==> src/rtl/dual_slot_arbiter_pkg.sv <==
// Shared types and helpers for the dual-slot arbiter.
// Contents: requester count, grant ID width, slot state enum, and the
// ID-to-one-hot conversion used for grant vectors and masking.
package dual_slot_arbiter_pkg;

    localparam int              N_REQ   = 12;
    localparam int              ID_W    = 4;
    localparam logic [ID_W-1:0] ID_NONE = 4'd0;

    typedef enum logic {
        S_IDLE = 1'b0,
        S_BUSY = 1'b1
    } slot_state_e;

    // ID k+1 maps to bit k; ID 0 (and unused codes 13..15) map to no bit.
    function automatic logic [N_REQ-1:0] id_to_onehot(input logic [ID_W-1:0] id);
        logic [N_REQ-1:0] v;
        v = '0;
        for (int k = 0; k < N_REQ; k++) begin
            if (id == ID_W'(k + 1)) begin
                v[k] = 1'b1;
            end
        end
        return v;
    endfunction

endpackage

==> src/rtl/dual_slot_arbiter_top2_pick.sv <==
// Combinational pickers for the arbiter.
// priority_encoder: i_vec (12) -> o_id (4), ID of highest set bit, 0 if none.
// top2_pick: i_pending (12) -> o_first / o_second (4 each), the two highest
//            pending requesters in the ID code; o_second is 0 if fewer than two.
module priority_encoder
    import dual_slot_arbiter_pkg::*;
(
    input  logic [N_REQ-1:0] i_vec,
    output logic [ID_W-1:0]  o_id
);
    // Scan upward so the highest set bit is the last (winning) assignment.
    always_comb begin
        o_id = ID_NONE;
        for (int k = 0; k < N_REQ; k++) begin
            if (i_vec[k]) begin
                o_id = ID_W'(k + 1);
            end
        end
    end
endmodule

module top2_pick
    import dual_slot_arbiter_pkg::*;
(
    input  logic [N_REQ-1:0] i_pending,
    output logic [ID_W-1:0]  o_first,
    output logic [ID_W-1:0]  o_second
);
    logic [N_REQ-1:0] w_rest;

    priority_encoder u_pe_first (
        .i_vec (i_pending),
        .o_id  (o_first)
    );

    assign w_rest = i_pending & ~id_to_onehot(o_first);

    priority_encoder u_pe_second (
        .i_vec (w_rest),
        .o_id  (o_second)
    );
endmodule

==> src/rtl/dual_slot_arbiter.sv <==
// Dual-slot fixed-priority arbiter: two identical slots shared by 12
// requesters (bit 11 highest), each slot holding its owner until the owner
// drops req or the hold limit forces a release.
// Ports:
//   i_clk, i_reset   clock, synchronous active-high reset
//   i_req[11:0]      level request vector
//   o_gnt[11:0]      held grants (at most two bits)
//   o_slot0_id/o_slot1_id  owner ID per slot (1..12), 0 when idle
//   o_slot_busy[1:0] per-slot busy flag
//   o_timeout        one-cycle pulse on any hold-limit release
//
// Slot FSM states:
//   state  | meaning
//   S_IDLE | slot free, may pick from pending this edge
//   S_BUSY | slot owned; releases on req drop or hold limit
module dual_slot_arbiter
    import dual_slot_arbiter_pkg::*;
#(
    parameter int MAX_HOLD = 16,
    parameter int CNT_W    = 5
) (
    input  logic             i_clk,
    input  logic             i_reset,
    input  logic [N_REQ-1:0] i_req,
    output logic [N_REQ-1:0] o_gnt,
    output logic [ID_W-1:0]  o_slot0_id,
    output logic [ID_W-1:0]  o_slot1_id,
    output logic [1:0]       o_slot_busy,
    output logic             o_timeout
);
    localparam bit              TO_EN    = (MAX_HOLD > 0);
    localparam logic [CNT_W-1:0] CNT_LAST = TO_EN ? CNT_W'(MAX_HOLD - 1) : '0;

    slot_state_e               r_state [2];
    logic [1:0][ID_W-1:0]      r_id;
    logic [1:0][CNT_W-1:0]     r_cnt;
    logic [N_REQ-1:0]          r_mask;
    logic [N_REQ-1:0]          r_gnt;
    logic                      r_timeout;

    logic [N_REQ-1:0]          w_pending;
    logic [ID_W-1:0]           w_first;
    logic [ID_W-1:0]           w_second;
    logic [1:0]                w_idle;
    logic [1:0]                w_rel_norm;
    logic [1:0]                w_rel_to;
    logic [1:0][ID_W-1:0]      w_pick;
    logic [1:0][ID_W-1:0]      w_id_nxt;
    logic [N_REQ-1:0]          w_to_set;

    top2_pick u_pick (
        .i_pending (w_pending),
        .o_first   (w_first),
        .o_second  (w_second)
    );

    always_comb begin
        w_pending  = i_req & ~r_gnt & ~r_mask;
        w_idle     = '0;
        w_rel_norm = '0;
        w_rel_to   = '0;
        w_to_set   = '0;
        for (int s = 0; s < 2; s++) begin
            w_idle[s] = (r_state[s] == S_IDLE);
            if (!w_idle[s]) begin
                if (!(|(i_req & id_to_onehot(r_id[s])))) begin
                    w_rel_norm[s] = 1'b1;
                end else if (TO_EN && (r_cnt[s] == CNT_LAST)) begin
                    w_rel_to[s] = 1'b1;
                    w_to_set    = w_to_set | id_to_onehot(r_id[s]);
                end
            end
        end

        // Only slots idle before this edge pick; a slot released on this
        // edge stays idle for one cycle.
        w_pick[0] = w_idle[0] ? w_first : ID_NONE;
        w_pick[1] = w_idle[1] ? (w_idle[0] ? w_second : w_first) : ID_NONE;

        for (int s = 0; s < 2; s++) begin
            if (w_idle[s]) begin
                w_id_nxt[s] = w_pick[s];
            end else if (w_rel_norm[s] || w_rel_to[s]) begin
                w_id_nxt[s] = ID_NONE;
            end else begin
                w_id_nxt[s] = r_id[s];
            end
        end
    end

    always_ff @(posedge i_clk) begin
        if (i_reset) begin
            r_state[0] <= S_IDLE;
            r_state[1] <= S_IDLE;
            r_id       <= '0;
            r_cnt      <= '0;
            r_mask     <= '0;
            r_gnt      <= '0;
            r_timeout  <= 1'b0;
        end else begin
            for (int s = 0; s < 2; s++) begin
                if (w_idle[s]) begin
                    if (w_pick[s] != ID_NONE) begin
                        r_state[s] <= S_BUSY;
                    end
                    r_cnt[s] <= '0;
                end else if (w_rel_norm[s] || w_rel_to[s]) begin
                    r_state[s] <= S_IDLE;
                    r_cnt[s]   <= '0;
                end else if (TO_EN) begin
                    r_cnt[s] <= r_cnt[s] + CNT_W'(1);
                end
            end
            r_id      <= w_id_nxt;
            // A mask bit lives until its requester drops req once.
            r_mask    <= (r_mask & i_req) | w_to_set;
            r_timeout <= |w_rel_to;
            r_gnt     <= id_to_onehot(w_id_nxt[0]) | id_to_onehot(w_id_nxt[1]);
        end
    end

    assign o_gnt       = r_gnt;
    assign o_slot0_id  = r_id[0];
    assign o_slot1_id  = r_id[1];
    assign o_slot_busy = {r_state[1] == S_BUSY, r_state[0] == S_BUSY};
    assign o_timeout   = r_timeout;

endmodule

==> config.mk <==
export PLATFORM = asap7
export DESIGN_NAME = dual_slot_arbiter
export DESIGN_NICKNAME = d
export VERILOG_FILES = /design/src/rtl/dual_slot_arbiter_pkg.sv /design/src/rtl/dual_slot_arbiter_top2_pick.sv /design/src/rtl/dual_slot_arbiter.sv
export SDC_FILE = /design/constraint.sdc
export NUM_CORES = 1
export LEC_CHECK = 0
export BUFFER_PORTS_ARGS = -buffer_cell BUFx2_ASAP7_75t_R
export CAP_MARGIN = 20
export CORE_MARGIN = 2.5
export CORE_UTILIZATION = 35
export CORNER = TC
export DETAILED_ROUTE_END_ITERATION = 7
export PLACE_DENSITY_LB_ADDON = 0.05
export SLEW_MARGIN = 20
export SYNTH_ARGS = -nofsm -noshare
export SYNTH_HDL_FRONTEND = slang
export SYNTH_SLANG_ARGS = --single-unit
export TNS_END_PERCENT = 50
==> constraint.sdc <==
# times in ps, capacitances in fF
create_clock -name i_clk -period 702 [get_ports i_clk]
set_input_delay 140.4 -clock i_clk [delete_from_list [all_inputs] [get_ports i_clk]]
set_output_delay 140.4 -clock i_clk [all_outputs]
set_load 2 [all_outputs]
==> summary.txt, run 1 <==
Placed design
  – Final RePlAce weighted congestion: 0.588
  – Port Buffers: 36
  – Post-DP HPWL: 975 um
  – Post-placement cell area: 46.4 um2

Floorplanning
  – Standard-cell row count: 40
  – Count of pins on the block boundary: 37
  – Width of the die: 16.0 um
  – DIE AREA: 257 um2
  – Core Area: 118 um2
  – Starting density of the core: 36.1%
  – DIE HEIGHT: 16.0 um

GRT
  – Maximum number of pins on one net before global-route repair: 26
  – Global route total overflow: 0
  – Total track usage: 5.58%
  – Global-route wire length before repair: 1.83 mm
  – Via count of the first global-routing pass: 3185

Route
  – M3 wire length: 569 um
  – DRC violations left: 0
  – Avg Vias per Cell: 7.70
  – M2 Routed Length: 512 um
  – Avg WL per Cell: 2.64 um
  – Post-detailed-route count of antenna-violating nets: 0
  – Length of routed M4 wiring: 101 um
  – First-pass detailed-route iteration total: 4
  – Total via count in the routed design: 3563
  – Wire length after detailed routing: 1.22 mm
  – DR iter-0 viols: 60

STA
  – Final Max Tran Viols: 0
  – Transition at the pin with the smallest max-transition slack: 190 ps
  – Final setup TNS: 0 ps
  – Worst Clk Skew: 4.41 ps
  – Minimum hold slack: 60.7 ps
  – Final worst path period share: 66.5%
  – Final worst path period need: 467 ps
  – Final setup violation count: 0
  – Setup repair after global routing missed its margin: false
  – Maximum clock frequency: 2.14 GHz
  – Worst max-slew margin expressed relative to the limit: 40.5%
  – Final Hold Vio Count: 0

Power and ir drop
  – Worst vdd ir: 1.64 mV
  – Power per Cell Area: 4950 nW/um2
  – Leakage: 0.0394 uW

Job
  – # Max-Cap Violations: 0

Critical path
  – Arrival time worst endpoint: 521 ps
  – CP endpoint kind: flop
  – Kind of critical path: reg -> reg
  – Startpoint kind of the worst setup timing path: flop
  – Required time reported for the critical path endpoint: 756 ps
  – Largest fanout of any net on the critical path: 14

Worst hold path
  – Min-Delay Path Class: reg -> reg

Clock network
  – PostCTS Resize Cnt: 0
  – CTS tree: done
  – Skew-Pair Late Insertion Delay: 60 ps
  – Clock root buffer: BUFx4_ASAP7_75t_R
  – Hold buffer count at cts: 0
  – Htree depth: 2
  – Clk pin slew, worst setup/hold paths: 27 ps
  – Postcts setup bufs: 0
  – Clock buffer count from CTS: 5
  – Maximum count of clock buffers along a single path: 2
  – Sinks on Clock Net: 45

Synth
  – Number of synthesized register bits: 45
  – Top_reg_cell synth: DFFHQNx1_ASAP7_75t_R
  – Net Count, Synth: 369
  – Distinct cell type count of the synthesized netlist: 37
  – Synthesized area per cell: 0.120 um2
  – Post-synthesis instance total: 355
  – Cell area after synthesis: 42.7 um2
  – Count of yosys warnings during synthesis: 1
  – Sequential fraction of the synthesis area: 30.7%
  – Post-synthesis async set-or-reset flop share: 0%

Final layout
  – Ratio of cells with drive above 1 in the final layout: 36.3%
  – Final core utilization: 39.8%
  – Net count reported at finish: 397
  – Diodes inserted: 0
  – Final cell area excluding filler cells: 47.1 um2
  – Signed area change from the synthesized netlist to the final layout: 10.3%
  – Commonest cells after routing, fill and taps aside: DFFHQNx1_ASAP7_75t_R, AND3x1_ASAP7_75t_R, BUFx2_ASAP7_75t_R
  – Commonest non-fill, non-tap cell in the layout: DFFHQNx1_ASAP7_75t_R

Outcome
  – Status: completed
==> through the flow <==
stage	cells	setup slack (ps)	total power (uW)
global placement	456	208	197
global route	463	219	242
floorplan	355	247	177
detailed placement	456	205	195
CTS	463	238	234
finish	463	235	233
==> critical path, stage by stage, from the launching register on <==
cell and delay (ps):
DFFHQNx1_ASAP7_75t_R 107, INVx1_ASAP7_75t_R 61, AND3x1_ASAP7_75t_R 29, AO222x2_ASAP7_75t_R 43, OR4x1_ASAP7_75t_R 52, NAND3x1_ASAP7_75t_R 42
OA21x2_ASAP7_75t_R 33, NAND2x1_ASAP7_75t_R 13, OA22x2_ASAP7_75t_R 38, AO32x1_ASAP7_75t_R 36
==> metal layers <==
layer  part of all wire (%)  vias up  GRT usage (%)
M7                        0        -              0
M6                        0        0              0
M5                      3.2        0           1.56
M4                      8.3       30           1.89
M3                       47      250           10.6
M2                       42     1930           13.0
M1                        -     1353              -
==> power breakdown <==
part / switching (uW) / internal (uW) / total, uW
Sequential: 13.7 / 86.0 / 99.7
Combinational: 52.0 / 40.3 / 92.4
Clock: 26.2 / 14.6 / 40.8
Total: 91.9 / 141 / 233
==> state kept, by name (all words and copies together) (netlist names) <==
name,cells
r_state,2
o_gnt,12
r_mask,12
o_timeout,1
o_slot1_id,4
o_slot0_id,4
r_cnt,10
==> cells by family after synthesis <==
family / share of synthesized area, %
simple gates: 31.6
xor+xnor: 0.751
flops: 30.7
compound gates: 29.4
buf+inv: 7.51
==> cell type report <==
type | instances | area, um2
Fill cell | 608 | 71.3
Multi-Input combinational cell | 253 | 26.4
Sequential cell | 45 | 13.1
Timing Repair Buffer | 36 | 2.62
Tap cell | 80 | 2.33
Inverter | 42 | 1.95
Clock buffer | 5 | 0.510
Clock inverter | 2 | 0.190
==> Yosys cell counts (6+ instances only) <==
| cell type | n | area share [%] |
|---|---|---|
| OR3x1_ASAP7_75t_R | 6 | 1.2 |
| AOI21x1_ASAP7_75t_R | 6 | 1.6 |
| NOR2x1_ASAP7_75t_R | 19 | 3.9 |
| AO33x2_ASAP7_75t_R | 6 | 2.0 |
| OA21x2_ASAP7_75t_R | 25 | 6.0 |
| OR2x2_ASAP7_75t_R | 7 | 1.4 |
| DFFHQNx1_ASAP7_75t_R | 45 | 31 |
| BUFx3_ASAP7_75t_R | 8 | 1.6 |
| AO21x1_ASAP7_75t_R | 17 | 3.5 |
| INVx1_ASAP7_75t_R | 35 | 3.6 |
| INVx2_ASAP7_75t_R | 6 | 0.82 |
| NAND2x1_ASAP7_75t_R | 11 | 2.3 |
| AND4x1_ASAP7_75t_R | 6 | 1.4 |
| BUFx2_ASAP7_75t_R | 6 | 1.0 |
| OAI21x1_ASAP7_75t_R | 7 | 1.9 |
| AND3x1_ASAP7_75t_R | 38 | 7.8 |
| NAND3x1_ASAP7_75t_R | 8 | 3.0 |
| AND2x2_ASAP7_75t_R | 34 | 7.0 |
| AO32x1_ASAP7_75t_R | 28 | 7.7 |
==> path summary, 6_finish.rpt <==
| kind | from | to | slack (ps) | cells past startpoint |
|---|---|---|---|---|
| worst max register to register | o_slot1_id[0]$_SDFF_PP0_ | o_gnt[4]$_SDFF_PP0_ | 235 | 9 |
| worst max-delay path | o_slot1_id[0]$_SDFF_PP0_ | o_gnt[4]$_SDFF_PP0_ | 235 | 9 |
| worst min-delay path | r_cnt[9]$_SDFF_PP0_ | r_cnt[9]$_SDFF_PP0_ | 61 | 2 |
| worst min register to register | r_cnt[9]$_SDFF_PP0_ | r_cnt[9]$_SDFF_PP0_ | 61 | 2 |
(Power assumes the default switching activity.)
==> run 2, diff against run 1 <==
ABC_AREA = 1   (was default)
clock period = 395 ps   (was 702 ps; I/O delays follow)
==> run 2 against run 1 <==
Compared with the run above:
- critical path depth up 8
- combinational power increased to 3.7 times the previous value
- the run now ends with negative setup slack unresolved
- clock-buffer cell count up 2
- wire length rose by 17%
- critical path type unchanged
==> summary.txt, run 2 <==
Route
  – Post-detailed-route count of antenna-violating nets: 0
  – Avg Vias per Cell: 6.16
  – Total via count in the routed design: 4260
  – Wire length after detailed routing: 1.43 mm
  – First-pass detailed-route iteration total: 4
  – DRC violations left: 0
  – DR iter-0 viols: 97
  – Avg WL per Cell: 2.07 um

Final layout
  – Ratio of cells with drive above 1 in the final layout: 40.1%
  – Final cell area excluding filler cells: 68.5 um2
  – Net count reported at finish: 616
  – Signed area change from the synthesized netlist to the final layout: 30.2%
  – Commonest cells after routing, fill and taps aside: BUFx3_ASAP7_75t_R, INVx1_ASAP7_75t_R, NOR2x1_ASAP7_75t_R
  – Commonest non-fill, non-tap cell in the layout: BUFx3_ASAP7_75t_R
  – Diodes inserted: 0
  – Final core utilization: 47.3%

GRT
  – Global route total overflow: 0
  – Via count of the first global-routing pass: 4093
  – Maximum number of pins on one net before global-route repair: 25
  – Total track usage: 5.78%
  – Global-route wire length before repair: 2.19 mm

Job
  – # Max-Cap Violations: 0

STA
  – Worst max-slew margin expressed relative to the limit: 65.6%
  – Setup repair after global routing missed its margin: true
  – Final setup TNS: -104 ps
  – Final worst path period need: 408 ps
  – Final worst path period share: 103%
  – Final setup violation count: 12
  – Transition at the pin with the smallest max-transition slack: 110 ps
  – Worst Clk Skew: 4.90 ps
  – Setup slack of the critical path after layout: -13.5 ps
  – Final Max Tran Viols: 0
  – Maximum clock frequency: 2.45 GHz
  – Final Hold Vio Count: 0

Clock network
  – CTS tree: done
  – Sinks on Clock Net: 45
  – Skew-Pair Late Insertion Delay: 61 ps
  – Maximum count of clock buffers along a single path: 2
  – Clock root buffer: BUFx4_ASAP7_75t_R
  – Clk pin slew, worst setup/hold paths: 30 ps
  – Htree depth: 2
  – Clock buffer count from CTS: 5

Power and ir drop
  – Power per Cell Area: 9070 nW/um2
  – Worst vdd ir: 2.18 mV
  – Leakage: 0.0617 uW
  – Total power of the final layout: 621 uW

Synth
  – Net Count, Synth: 480
  – Yosys top cell area share: 24.9%
  – Cell type with the largest total area after synthesis: DFFHQNx1_ASAP7_75t_R
  – Post-synthesis async set-or-reset flop share: 0%
  – Sequential fraction of the synthesis area: 24.9%
  – Dominant cell by count in the synthesized netlist: INVx1_ASAP7_75t_R
  – Distinct cell type count of the synthesized netlist: 34
  – Number of synthesized register bits: 45
  – Post-synthesis instance total: 466
  – Count of yosys warnings during synthesis: 1
  – Dominant cells by area after synthesis: DFFHQNx1_ASAP7_75t_R, AOI21x1_ASAP7_75t_R, NOR2x1_ASAP7_75t_R
  – Cell area after synthesis: 52.6 um2
  – Synth top cells by count: INVx1_ASAP7_75t_R, NOR2x1_ASAP7_75t_R, NAND2x1_ASAP7_75t_R, DFFHQNx1_ASAP7_75t_R, AOI21x1_ASAP7_75t_R
  – Top_reg_cell synth: DFFHQNx1_ASAP7_75t_R
  – Synthesized area per cell: 0.113 um2

Critical path
  – Path depth of the worst reg2reg path: 17
  – Worst path bufs/invs: 5
  – Startpoint kind of the worst setup timing path: flop
  – Slowest-stage cell, CP: DFFHQNx1_ASAP7_75t_R
  – CP max stage delay: 70 ps
  – Required time reported for the critical path endpoint: 442 ps
  – Critical Path Most Common Cell: AOI21x1_ASAP7_75t_R
  – End of the worst register-to-register path: o_slot1_id[0]$_SDFF_PP0_
  – Largest fanout of any net on the critical path: 6
  – Kind of critical path: reg -> reg
  – Arrival time worst endpoint: 456 ps
  – Total number of cells along the worst setup path: 17
  – Worst path cell trace: BUFx6f -> NAND3x2 -> NAND2x2 -> NOR2x1 -> OAI21x1 -> AOI21x1 -> NOR3x1 -> AOI21x1 -> BUFx3 -> INVx1 -> AOI21x1 -> AOI21x1 -> OAI21x1 -> AOI21x1 -> BUFx6f -> BUFx6f -> NOR2x1
  – CP endpoint kind: flop
  – Start of the worst register-to-register path: o_gnt[4]$_SDFF_PP0_
  – R2R Setup Slk: -13 ps
  – Largest delay contributor family on the critical path: compound AO/OA/AOI/OAI gates

Floorplanning
  – Width of the die: 17.3 um
  – Standard-cell row count: 44
  – Core Area: 145 um2
  – Count of pins on the block boundary: 37
  – Starting density of the core: 36.3%
  – DIE HEIGHT: 17.3 um
  – DIE AREA: 298 um2

Placed design
  – Port Buffers: 36
  – Post-DP HPWL: 1.22 mm
  – Post-placement cell area: 65.4 um2
  – Setup slack at placement: -33.7 ps
  – Final RePlAce weighted congestion: 0.576

Worst hold path
  – Critical hold path startpoint: i_req[7]
  – Min-Delay Path Class: in -> reg
  – Hold Path Cell Cnt: 4
  – Hold endpoint: r_mask[7]$_SDFF_PP0_

Outcome
  – Status: complete, but fails checks
  – Violated checks: negative setup slack
[run 2: changes by cell type after synthesis, sizes merged, moves of 13 or more]
cell,delta
AND2,-17
AO32,-27
AOI21,+38
INV,+48
NAND2,+42
NAND3,+13
NOR2,+43
OAI21,+13
[run 2: power breakdown]
group | total [uW] | switching, uW | internal (uW) | leakage, uW
Sequential | 174 | 18.1 | 156 | 0.0102
Combinational | 342 | 196 | 146 | 0.0500
Clock | 105 | 50.5 | 54.6 | 0.00159
[run 2: logic make-up after synthesis]
| group | synth area share, % |
|---|---|
| flip-flops | 24.9 |
| AO/OA/AOI/OAI | 23.4 |
| buffers and inverters | 9.81 |
| AND/OR/NAND/NOR | 41.8 |
[run 2: repair_timing]
item,in CTS,in global routing
endpoints found under the setup margin,14,16
setup buffers,12,2
hold buffers,0,0
cloned,0,0
endpoints found under the hold margin,0,0
pin swaps,28,8
resized for setup,9,4
[run 2: stage by stage]
step,cells,hold slack [ps]
after detailed placement,669,62.4
after floorplan,466,60.8
after CTS,689,59.9
final,691,61.5
after global routing,691,59.6
after global placement,669,62.2
[run 2: worst register-to-register path: stages (launching register included)]
cell,delay (ps)
DFFHQNx1_ASAP7_75t_R,70
BUFx6f_ASAP7_75t_R,29
NAND3x2_ASAP7_75t_R,22
NAND2x2_ASAP7_75t_R,15
NOR2x1_ASAP7_75t_R,14
OAI21x1_ASAP7_75t_R,12
AOI21x1_ASAP7_75t_R,32
NOR3x1_ASAP7_75t_R,28
AOI21x1_ASAP7_75t_R,24
BUFx3_ASAP7_75t_R,24
INVx1_ASAP7_75t_R,9
AOI21x1_ASAP7_75t_R,14
AOI21x1_ASAP7_75t_R,13
OAI21x1_ASAP7_75t_R,19
AOI21x1_ASAP7_75t_R,16
BUFx6f_ASAP7_75t_R,24
BUFx6f_ASAP7_75t_R,22
NOR2x1_ASAP7_75t_R,8
[run 2: layout make-up]
cell class | instances | area [um2]
Fill cell | 771 | 76.5
Multi-Input combinational cell | 321 | 34.9
Sequential cell | 45 | 13.2
Timing Repair Buffer | 139 | 12.0
Inverter | 90 | 4.40
Tap cell | 88 | 2.57
Clock buffer | 7 | 1.06
Clock inverter | 1 | 0.321
[run 2: worst max-delay path by stage]
stage	startpoint	end	slack, ps
2_1_floorplan	i_req[8]	o_gnt[5]$_SDFF_PP0_	-4
3_3_place_gp	i_req[6]	o_gnt[9]$_SDFF_PP0_	-33
3_5_place_dp	i_req[6]	o_gnt[7]$_SDFF_PP0_	-34
4_1_cts	o_gnt[4]$_SDFF_PP0_	o_slot1_id[0]$_SDFF_PP0_	-11
5_1_grt	o_gnt[2]$_SDFF_PP0_	o_slot1_id[0]$_SDFF_PP0_	-30
6_report	o_gnt[4]$_SDFF_PP0_	o_slot1_id[0]$_SDFF_PP0_	-13
[run 2: layer usage]
layer | global-route usage [%] | vias to the layer above | routed length [um]
M4 | 1.77 | 25 | 100
M5 | 1.12 | 0 | 30
M3 | 11.6 | 147 | 681
M1 | - | 1780 | -
M2 | 13.3 | 2308 | 615
M6 | 0 | 0 | 0
M7 | 0 | - | 0
